<file path="config.mk">
export PLATFORM = asap7
export DESIGN_NAME = input_debouncer
export DESIGN_NICKNAME = d
export VERILOG_FILES = /design/src/rtl/input_debouncer_pkg.sv /design/src/rtl/input_debouncer_sync_chain.sv /design/src/rtl/input_debouncer.sv
export SDC_FILE = /design/constraint.sdc
export NUM_CORES = 1
export LEC_CHECK = 0
export ABC_AREA = 1
export BUFFER_PORTS_ARGS = -buffer_cell BUFx2_ASAP7_75t_R
export CAP_MARGIN = 25
export CORE_AREA = 1.2 1.2 6.5 6.7
export CORNER = TC
export CTS_CLUSTER_DIAMETER = 5
export DETAILED_ROUTE_END_ITERATION = 10
export DIE_AREA = 0 0 7.7 7.9
export PLACE_DENSITY = 0.84
export SLEW_MARGIN = 20
export SYNTH_ARGS = -nofsm -noshare
export SYNTH_HDL_FRONTEND = slang
export SYNTH_HIERARCHICAL = 1
export SYNTH_MINIMUM_KEEP_SIZE = 0
export SYNTH_SLANG_ARGS = --single-unit
export TNS_END_PERCENT = 10
</file>
<file path="constraint.sdc">
# times in ps, capacitances in fF
create_clock -name clk -period 210 [get_ports clk]
set_clock_uncertainty 5 [all_clocks]
set_input_delay 21 -clock clk [delete_from_list [all_inputs] [get_ports clk]]
set_output_delay 21 -clock clk [all_outputs]
set_load 10 [all_outputs]
</file>
<file path="src/rtl/input_debouncer_pkg.sv">
// Shared types for the input-conditioning blocks: debounce FSM states and
// the debounce counter width helper.
package input_debouncer_pkg;

  typedef enum logic [1:0] {
    S_LOW     = 2'd0,
    S_WAIT_HI = 2'd1,
    S_HIGH    = 2'd2,
    S_WAIT_LO = 2'd3
  } deb_state_t;

  // Counter must hold DEBOUNCE_CYCLES-1; never narrower than one bit.
  function automatic int unsigned cnt_width(input int unsigned cycles);
    return (cycles <= 2) ? 1 : $clog2(cycles);
  endfunction

endpackage

</file>
<file path="src/rtl/input_debouncer_sync_chain.sv">
// Multi-flop synchronizer for an asynchronous 1-bit input; clears to 0 on reset.
module sync_chain #(
  parameter int unsigned STAGES = 2
) (
  input  logic clk,
  input  logic rst,
  input  logic d,
  output logic q
);

  logic [STAGES-1:0] r;

  always_ff @(posedge clk or posedge rst) begin
    if (rst) r <= '0;
    else     r <= {r[STAGES-2:0], d};
  end

  assign q = r[STAGES-1];

endmodule

</file>
<file path="src/rtl/input_debouncer.sv">
// Debounces a raw bouncy input into a registered level with qbar, one-cycle
// rise/fall pulses and a wrapping count of committed rising edges.
module input_debouncer
  import input_debouncer_pkg::*;
#(
  parameter int unsigned SYNC_STAGES     = 2,
  parameter int unsigned DEBOUNCE_CYCLES = 4,
  parameter int unsigned CNT_W           = 8
) (
  input  logic             clk,
  input  logic             rst,
  input  logic             din_raw,
  output logic             q,
  output logic             qbar,
  output logic             rise,
  output logic             fall,
  output logic [CNT_W-1:0] press_count
);

  localparam int unsigned    CW       = cnt_width(DEBOUNCE_CYCLES);
  localparam logic [CW-1:0]  CNT_LAST = CW'(DEBOUNCE_CYCLES - 1);

  logic          din_s;
  deb_state_t    state, state_nx;
  logic [CW-1:0] cnt, cnt_nx;
  logic          commit_rise, commit_fall;

  sync_chain #(.STAGES(SYNC_STAGES)) u_sync (
    .clk (clk),
    .rst (rst),
    .d   (din_raw),
    .q   (din_s)
  );

  always_ff @(posedge clk or posedge rst) begin
    if (rst) begin
      state <= S_LOW;
      cnt   <= '0;
    end else begin
      state <= state_nx;
      cnt   <= cnt_nx;
    end
  end

  // The first differing sample counts as 1, so a run of DEBOUNCE_CYCLES commits.
  always_comb begin
    state_nx    = state;
    cnt_nx      = cnt;
    commit_rise = 1'b0;
    commit_fall = 1'b0;
    unique case (state)
      S_LOW: begin
        if (din_s) begin
          state_nx = S_WAIT_HI;
          cnt_nx   = CW'(1);
        end
      end
      S_WAIT_HI: begin
        if (!din_s) begin
          state_nx = S_LOW;
          cnt_nx   = '0;
        end else if (cnt == CNT_LAST) begin
          state_nx    = S_HIGH;
          cnt_nx      = '0;
          commit_rise = 1'b1;
        end else begin
          cnt_nx = cnt + 1'b1;
        end
      end
      S_HIGH: begin
        if (!din_s) begin
          state_nx = S_WAIT_LO;
          cnt_nx   = CW'(1);
        end
      end
      S_WAIT_LO: begin
        if (din_s) begin
          state_nx = S_HIGH;
          cnt_nx   = '0;
        end else if (cnt == CNT_LAST) begin
          state_nx    = S_LOW;
          cnt_nx      = '0;
          commit_fall = 1'b1;
        end else begin
          cnt_nx = cnt + 1'b1;
        end
      end
      default: begin
        state_nx = S_LOW;
        cnt_nx   = '0;
      end
    endcase
  end

  always_ff @(posedge clk or posedge rst) begin
    if (rst) begin
      q           <= 1'b0;
      qbar        <= 1'b1;
      rise        <= 1'b0;
      fall        <= 1'b0;
      press_count <= '0;
    end else begin
      rise <= commit_rise;
      fall <= commit_fall;
      if (commit_rise) begin
        q           <= 1'b1;
        qbar        <= 1'b0;
        press_count <= press_count + 1'b1;
      end else if (commit_fall) begin
        q    <= 1'b0;
        qbar <= 1'b1;
      end
    end
  end

endmodule
</file>
==> impl_summary.log, run 1 <==
[metrics] result of the run: finished, violations left
[metrics] failing checks: negative setup slack
[metrics] flop2flop setup slack: -5 ps
[metrics] Slew headroom: 56.46%
[metrics] number of buffers on the longest clock path: 2
[metrics] count of final hold-check violations: 0
[metrics] upper clock frequency limit: 4644 MHz
[metrics] Global Route Usage Sum: 4.577%
[metrics] final count of negative-setup-slack endpoints: 4
[metrics] setup repair after global routing missed its margin: yes
[metrics] fin worst setup slack: -5.343 ps
[metrics] cell repeated most along the worst path: NOR2x2_ASAP7_75t_R
[metrics] count of cell types in the netlist: 20
[metrics] final net count: between 100 and 150
[metrics] top routing layer in use: M5
[metrics] reg2reg path depth: 6
[metrics] pin count of the biggest net entering global routing: 17
[metrics] vias in the first global route: 789
[metrics] Overflow after GRT: 0
[metrics] number of buffers created by CTS: 3
[metrics] horizontal extent of the die: 7.700 um
[metrics] number of standard-cell rows in the floorplan: 19
[metrics] cell count after synthesis: 85
[metrics] required time at the worst-slack endpoint: 233 ps
[metrics] Chip Height: just under 8 um
[metrics] count of synthesis-stage warnings from yosys: 33
[metrics] cell leakage power: 13.24 nW
[metrics] wire length on M4: around 16 um
[metrics] FF+latch count, synth: 18
[metrics] number of buffer and inverter instances along the worst setup path: 1
[metrics] die outline area: 60.83 um2
[metrics] critical path startpoint: state[0]
[metrics] fraction of layout instances using a drive strength above 1: 41.79%
[metrics] category of the most critical setup path: flip-flop to flip-flop
[metrics] Clock H-tree levels: 1
[metrics] final max-slew violation count: 0
[metrics] Final ANT Viol Nets: 0
[metrics] layout-stage area growth over the synthesis result: 35.73%
[metrics] effective utilization at floorplan: 49.81%
[metrics] Hold Worst Slack: 14.07 ps
[metrics] largest fanout of any net on the critical path: 7
[metrics] worst IR drop on VDD: 9.481 mV
[metrics] reg-to-reg startpoint: state[0]
[metrics] Ports: 15
[metrics] average wire length per cell after detail routing: 1.174 um
[metrics] Setup crit end kind: flip-flop
[metrics] cell type group with the largest total delay on the critical path: flip-flops
[metrics] post-layout min period: 215.3 ps
[metrics] synthesized cell area: about 13 um2
[metrics] DP Wirelength: between 150 and 200 um
[metrics] non-filler cells, final: 172
[metrics] total power of the final layout: 0.3694 mW
[metrics] Startpoint Class: flip-flop
[metrics] syn_area_per_cell: 0.1575 um2
[metrics] Std-Cell Core Area: 26.87 um2
[metrics] first-pass GRT wire length: 340 um
[metrics] clock slew at reported path FFs: around 31 ps
[metrics] number of max-cap violations: 0
[metrics] number of vias after detailed routing: 835
[metrics] final standard cell utilization of the core: 67.61%
[metrics] Placer Congestion: 0.4749
[metrics] worst path cell trace: NOR2x2, NAND2x2, NOR2x2, BUFx3, NAND3x1, AOI21x1
[metrics] period utilisation layout: 102.5%
[metrics] largest stage delay on the critical path: 76 ps
[metrics] vias per inst: 4.855
[metrics] number of placed instances, taps included: 159
[metrics] endpoint arrival time on the critical path: 239 ps
[metrics] insertion delay to the later sink of the worst-skew pair: 46 ps
[metrics] library cell contributing the largest single delay on the critical path: DFFASRHQNx1_ASAP7_75t_R
[metrics] share of the yosys chip area belonging to registers: 50.98%
[metrics] class of the worst hold path: input port to async pin
[metrics] most used cells in the layout excluding fill and tap cells: 18 x DFFASRHQNx1_ASAP7_75t_R, 18 x TIEHIx1_ASAP7_75t_R, 16 x BUFx2_ASAP7_75t_R
[metrics] total wire length after detailed routing: between 200 and 250 um
[metrics] number of DRC markers after the initial detailed-route iteration: 14
[metrics] transition time at the pin with the least slew margin: 139.3 ps
[metrics] M2 wire length: 72 um
[metrics] power density cells: between 20,000 and 25,000 mW/mm2
[metrics] TritonCTS clock tree: built
[metrics] sink count of the clock tree: 18
[metrics] number of port buffers: 14
[metrics] drc violations: 0
[metrics] Root Driver: BUFx2_ASAP7_75t_R
[metrics] endpoint of the worst register-to-register path: press_count[4]
[metrics] Antenna diodes: 0
[metrics] iteration count of the initial detailed-routing pass: 2
[metrics] sum of M3 wire segment lengths after detailed routing: ~100 um
logic make-up after synthesis:
family	Yosys count	share of synthesized area (%)
compound gates	8	6.645
other cells	2	0.6536
flops	18	50.98
buf+inv	20	8.388
xor+xnor	9	10.89
simple gates	28	22.44
tightest hold or removal path, stage by stage:
cell and delay, ps:
BUFx2_ASAP7_75t_R 15, BUFx2_ASAP7_75t_R 18, BUFx2_ASAP7_75t_R 20, INVx3_ASAP7_75t_R 6, BUFx2_ASAP7_75t_R 17
final cells by class:
cell class | instances | area (um2)
Fill cell | 120 | 8.704
Sequential cell | 18 | 6.823
Multi-Input combinational cell | 45 | 5.409
Timing Repair Buffer | 29 | 2.493
Inverter | 20 | 1.152
Tap cell | 38 | 1.108
Tie cell | 18 | 0.7873
Clock buffer | 4 | 0.3937
Yosys cell counts (all sizes together):
cell type | n | area [um2]
XOR2 | 9 | 1.458
NAND2 | 11 | 1.021
OA21 | 1 | 0.1021
OAI21 | 3 | 0.3499
INV | 20 | 1.123
DFFASRHQN | 18 | 6.823
AOI21 | 3 | 0.3499
OR4 | 1 | 0.1166
NAND3 | 2 | 0.3208
TIEHI | 2 | 0.08748
AND2 | 1 | 0.08748
NOR2 | 11 | 1.137
AO21 | 1 | 0.08748
NOR3 | 2 | 0.3208
layer usage:
layer  track usage, %  up-vias
M7                  0        -
M4              1.981       11
M2              8.663      455
M1                  -      325
M5              2.754        0
M6                  0        0
M3              9.135       44
per-stage QoR:
stage	TNS (ps)	instance area, um2	setup slack [ps]
3_5_place_dp	-10.85	16.75	-5.626
4_1_cts	-20.63	17.83	-5.944
3_3_place_gp	0	16.75	1.144
2_1_floorplan	-28.23	14.10	-11.56
5_1_grt	-80.71	18.17	-13.69
6_report	-15.18	18.17	-5.343
worst max path at each step:
stage	cells past startpoint	end
floorplan	6	press_count[5]
global placement	6	press_count[4]
detailed placement	6	press_count[4]
CTS	6	press_count[4]
global route	6	press_count[5]
finish	6	press_count[4]
power by group:
group	switching [mW]	internal (mW)
sequential	0.0214	0.108
combinational	0.101	0.0763
clock	0.0318	0.0307
sequential cells by signal (all words and copies together), names as in the netlist:
signal,count
press_count,8
cnt,2
state,2
u_sync/r,2
fall,1
q,1
qbar,1
rise,1
timing repair:
action,in CTS,in global routing
hold buffers,6,0
setup endpoints to repair,13,15
pin swaps,1,2
gates resized for setup,7,5
hold endpoints to repair,3,0
setup buffers,1,2
Power figures use the tool's default switching activity.
==> run 2: changes to the inputs <==
Settings changed: ABC_AREA 1 to default, CORE_AREA 1.2 1.2 6.5 6.7 to 1 1 6.2 6.4, DIE_AREA 0 0 7.7 7.9 to 0 0 7.2 7.4, REMOVE_ABC_BUFFERS from default to 1.
==> run 2 against run 1 <==
The run still ends with negative setup slack unresolved. Total power is 6.8% lower. Die area is 12% lower. Maximum frequency is 0.14% lower. Flip-flop and latch count stayed put. Critical endpoint is now press_count[7].
==> impl_summary.log, run 2 <==
[metrics] Synth top cells by count: 18 x DFFASRHQNx1_ASAP7_75t_R, 15 x INVx1_ASAP7_75t_R, 6 x XNOR2x2_ASAP7_75t_R
[metrics] Largest register FFs: 8 (unchanged)
[metrics] Clock H-tree levels: 1 (unchanged)
[metrics] sink count of the clock tree: 18 (unchanged)
[metrics] Placement Cell Area: 16.21 um2 (-3.2%)
[metrics] synthesized cell area: 12.98 um2 (-3.0%)
[metrics] final max-slew violation count: 0 (unchanged)
[metrics] drc violations: 0 (unchanged)
[metrics] number of placed instances, taps included: 156 (-1.9%)
[metrics] number of DRC markers after the initial detailed-route iteration: 14 (unchanged)
[metrics] Hold Worst Slack: 13.84 ps (-0.2241 ps)
[metrics] Placer Congestion: 0.4958 (+4.4%)
[metrics] number of vias after detailed routing: 814 (-2.5%)
[metrics] clock slew at reported path FFs: 29 ps (about the same)
[metrics] layout-stage area growth over the synthesis result: 31.80%
[metrics] worst IR drop on VDD: 10.30 mV (+8.6%)
[metrics] iteration count of the initial detailed-routing pass: 2 (unchanged)
[metrics] Root Driver: BUFx2_ASAP7_75t_R
[metrics] largest stage delay on the critical path: 69 ps (-8 ps)
[metrics] final standard cell utilization of the core: 64.99% (-2.6 points)
[metrics] Global Route Usage Sum: 4.743% (+0.17 points)
[metrics] largest fanout of any net on the critical path: 4 (-3)
[metrics] horizontal extent of the die: 7.200 um (-6.5%)
[metrics] Ports: 15 (unchanged)
[metrics] library cell contributing the largest single delay on the critical path: DFFASRHQNx1_ASAP7_75t_R
[metrics] transition time at the pin with the least slew margin: 133.7 ps (-5.635 ps)
[metrics] total wire length after detailed routing: 186 um (-7.9%)
[metrics] number of buffers created by CTS: 3 (unchanged)
[metrics] number of buffers on the longest clock path: 2 (unchanged)
[metrics] fin worst setup slack: -5.649 ps (-0.3061 ps)
[metrics] final count of negative-setup-slack endpoints: 1 (-3)
[metrics] Overflow after GRT: 0 (unchanged)
[metrics] cell with the most instances after synthesis: DFFASRHQNx1_ASAP7_75t_R
[metrics] top cells by area, synth: DFFASRHQNx1_ASAP7_75t_R 53%, XNOR2x2_ASAP7_75t_R 7.4%, INVx1_ASAP7_75t_R 5.1%, XNOR2x1_ASAP7_75t_R 4.0%, NOR2x1_ASAP7_75t_R 2.7%
[metrics] number of fill cells in the layout: 130 (+8.3%)
[metrics] upper clock frequency limit: 4637 MHz (-0.14%)
[metrics] average wire length per cell after detail routing: 1.127 um (-4.0%)
[metrics] Startpoint Class: flip-flop
[metrics] cell leakage power: 12.60 nW (-4.9%)
[metrics] Total Negative Setup Slacks: -5.649 ps (+9.527 ps)
[metrics] result of the run: finished, violations left
[metrics] power density cells: 20,140 mW/mm2 (-0.95%)
[metrics] pin count of the biggest net entering global routing: 17 (unchanged)
[metrics] period utilisation layout: 102.7% (+0.15 points)
[metrics] non-filler cells, final: 165 (-4.1%)
[metrics] insertion delay to the later sink of the worst-skew pair: 45 ps (about the same)
[metrics] number of max-cap violations: 0 (unchanged)
[metrics] share of flip-flops with an asynchronous set or reset: 100.0% (unchanged)
[metrics] count of cell types in the netlist: 23 (+15%)
[metrics] most used cells in the layout excluding fill and tap cells: 18 x BUFx2_ASAP7_75t_R, 18 x DFFASRHQNx1_ASAP7_75t_R, 18 x TIEHIx1_ASAP7_75t_R
[metrics] Chip Height: 7.400 um (-6.3%)
[metrics] count of final hold-check violations: 0 (unchanged)
[metrics] cell count after synthesis: 83 (-2.4%)
[metrics] DP Wirelength: 146.6 um (-8.9%)
[metrics] Slew headroom: 58.22% (+1.8 points)
[metrics] Final ANT Viol Nets: 0 (unchanged)
[metrics] fraction of layout instances using a drive strength above 1: 40.94% (-0.85 points)
[metrics] final net count: 132 (-4.3%)
[metrics] cell type with the largest total area after synthesis: DFFASRHQNx1_ASAP7_75t_R
[metrics] top register by number of flip-flops: press_count
[metrics] setup repair after global routing missed its margin: yes
[metrics] FF+latch count, synth: 18 (unchanged)
[metrics] class of the worst hold path: input port to async pin
[metrics] endpoint arrival time on the critical path: 240 ps (about the same)
[metrics] total power of the final layout: 0.3444 mW (-6.8%)
[metrics] worst path cell trace: OR4x2, OR4x1, XNOR2x2
[metrics] pre-CTS WS: -4.527 ps (+1.099 ps)
[metrics] count of synthesis-stage warnings from yosys: 33 (unchanged)
[metrics] vias per inst: 4.933 (+1.6%)
[metrics] number of standard-cell rows in the floorplan: 19 (unchanged)
[metrics] die outline area: 53.28 um2 (-12%)
[metrics] share of the yosys chip area belonging to registers: 52.58% (+1.6 points)
[metrics] Setup crit end kind: flip-flop
[metrics] first-pass GRT wire length: 312 um (-8.2%)
[metrics] post-layout min period: 215.6 ps (+0.3061 ps)
[metrics] Std-Cell Core Area: 26.32 um2 (-2.1%)
[metrics] commonest register cell after synthesis: DFFASRHQNx1_ASAP7_75t_R
[metrics] Antenna diodes: 0 (unchanged)
[metrics] vias in the first global route: 771 (-2.3%)
[metrics] share of the synthesized area in the top cell type: 52.58% (+1.6 points)
[metrics] post-route design area: 17.10 um2 (-5.9%)
[metrics] effective utilization at floorplan: 49.31% (-0.50 points)
[metrics] category of the most critical setup path: flip-flop to flip-flop
[metrics] number of port buffers: 14 (unchanged)
[metrics] required time at the worst-slack endpoint: 234 ps (about the same)
[metrics] TritonCTS clock tree: built
[metrics] syn_area_per_cell: 0.1563 um2 (-0.71%)
[metrics] failing checks: negative setup slack
## run 2: changes by cell type in the layout (fill, tap and decap cells not counted), sizes merged, moves of 3 or more
| cell | change |
|---|---|
| OR2 | +3 |
| OR4 | +3 |
| AOI21 | -3 |
| OR3 | +4 |
| XNOR2 | +9 |
| NOR2 | -7 |
| NAND2 | -8 |
| XOR2 | -9 |
## run 2: metal layers
metal,GRT usage (%),wire [um]
M7,0,0
M6,0,0
M5,2.347,7
M4,2.235,17
M3,9.125,93
M2,9.815,68
## run 2: area by class of cell
| class | count | area [um2] | share of cell area [%] |
|---|---|---|---|
| clock buffer | 3 | 0.2187 | 1.279 |
| inverter | 18 | 0.8894 | 5.200 |
| multi-input combinational | 41 | 4.811 | 28.13 |
| sequential | 18 | 6.823 | 39.90 |
| tap | 38 | 1.108 | 6.479 |
| tie | 18 | 0.7873 | 4.604 |
| timing repair buffer | 29 | 2.464 | 14.41 |
## run 2: final timing paths
check                                 start        endpoint  slack [ps]  cells after the start
worst min-delay path                    rst     u_sync/r[0]          14                      5
min in group clk                    din_raw     u_sync/r[0]          18                      4
worst min register to register  u_sync/r[0]     u_sync/r[1]          45                      1
worst max register to register     state[0]  press_count[7]          -6                      3
worst max-delay path               state[0]  press_count[7]          -6                      3
max in group asynchronous               rst            qbar         121                      3
## run 2: logic make-up after synthesis
| logic type | after synthesis | share of synthesized area, % |
|---|---|---|
| other cells | 2 | 0.6742 |
| xor+xnor | 9 | 11.46 |
| flops | 18 | 52.58 |
| compound gates | 9 | 8.090 |
| simple gates | 23 | 17.08 |
| buf+inv | 22 | 10.11 |
## run 2: critical path, delay by kind of cell (launching register included)
kind,cells,cell delay (ps)
flip-flops,1,69
AND/OR/NAND/NOR,2,95
XOR/XNOR,1,31
## run 2: power breakdown
part | leakage [nW] | internal (mW) | switching, mW
clock | 0.205 | 0.0149 | 0.0296
combinational | 9.60 | 0.0769 | 0.101
sequential | 2.80 | 0.104 | 0.0176
total | 12.6 | 0.196 | 0.148
## run 2: timing repair
item,CTS,global route
setup buffers,0,0
hold buffers,6,0
resized for setup,1,9
endpoints found under the hold margin,3,0
setup endpoints to repair,3,10
pin swaps,1,1
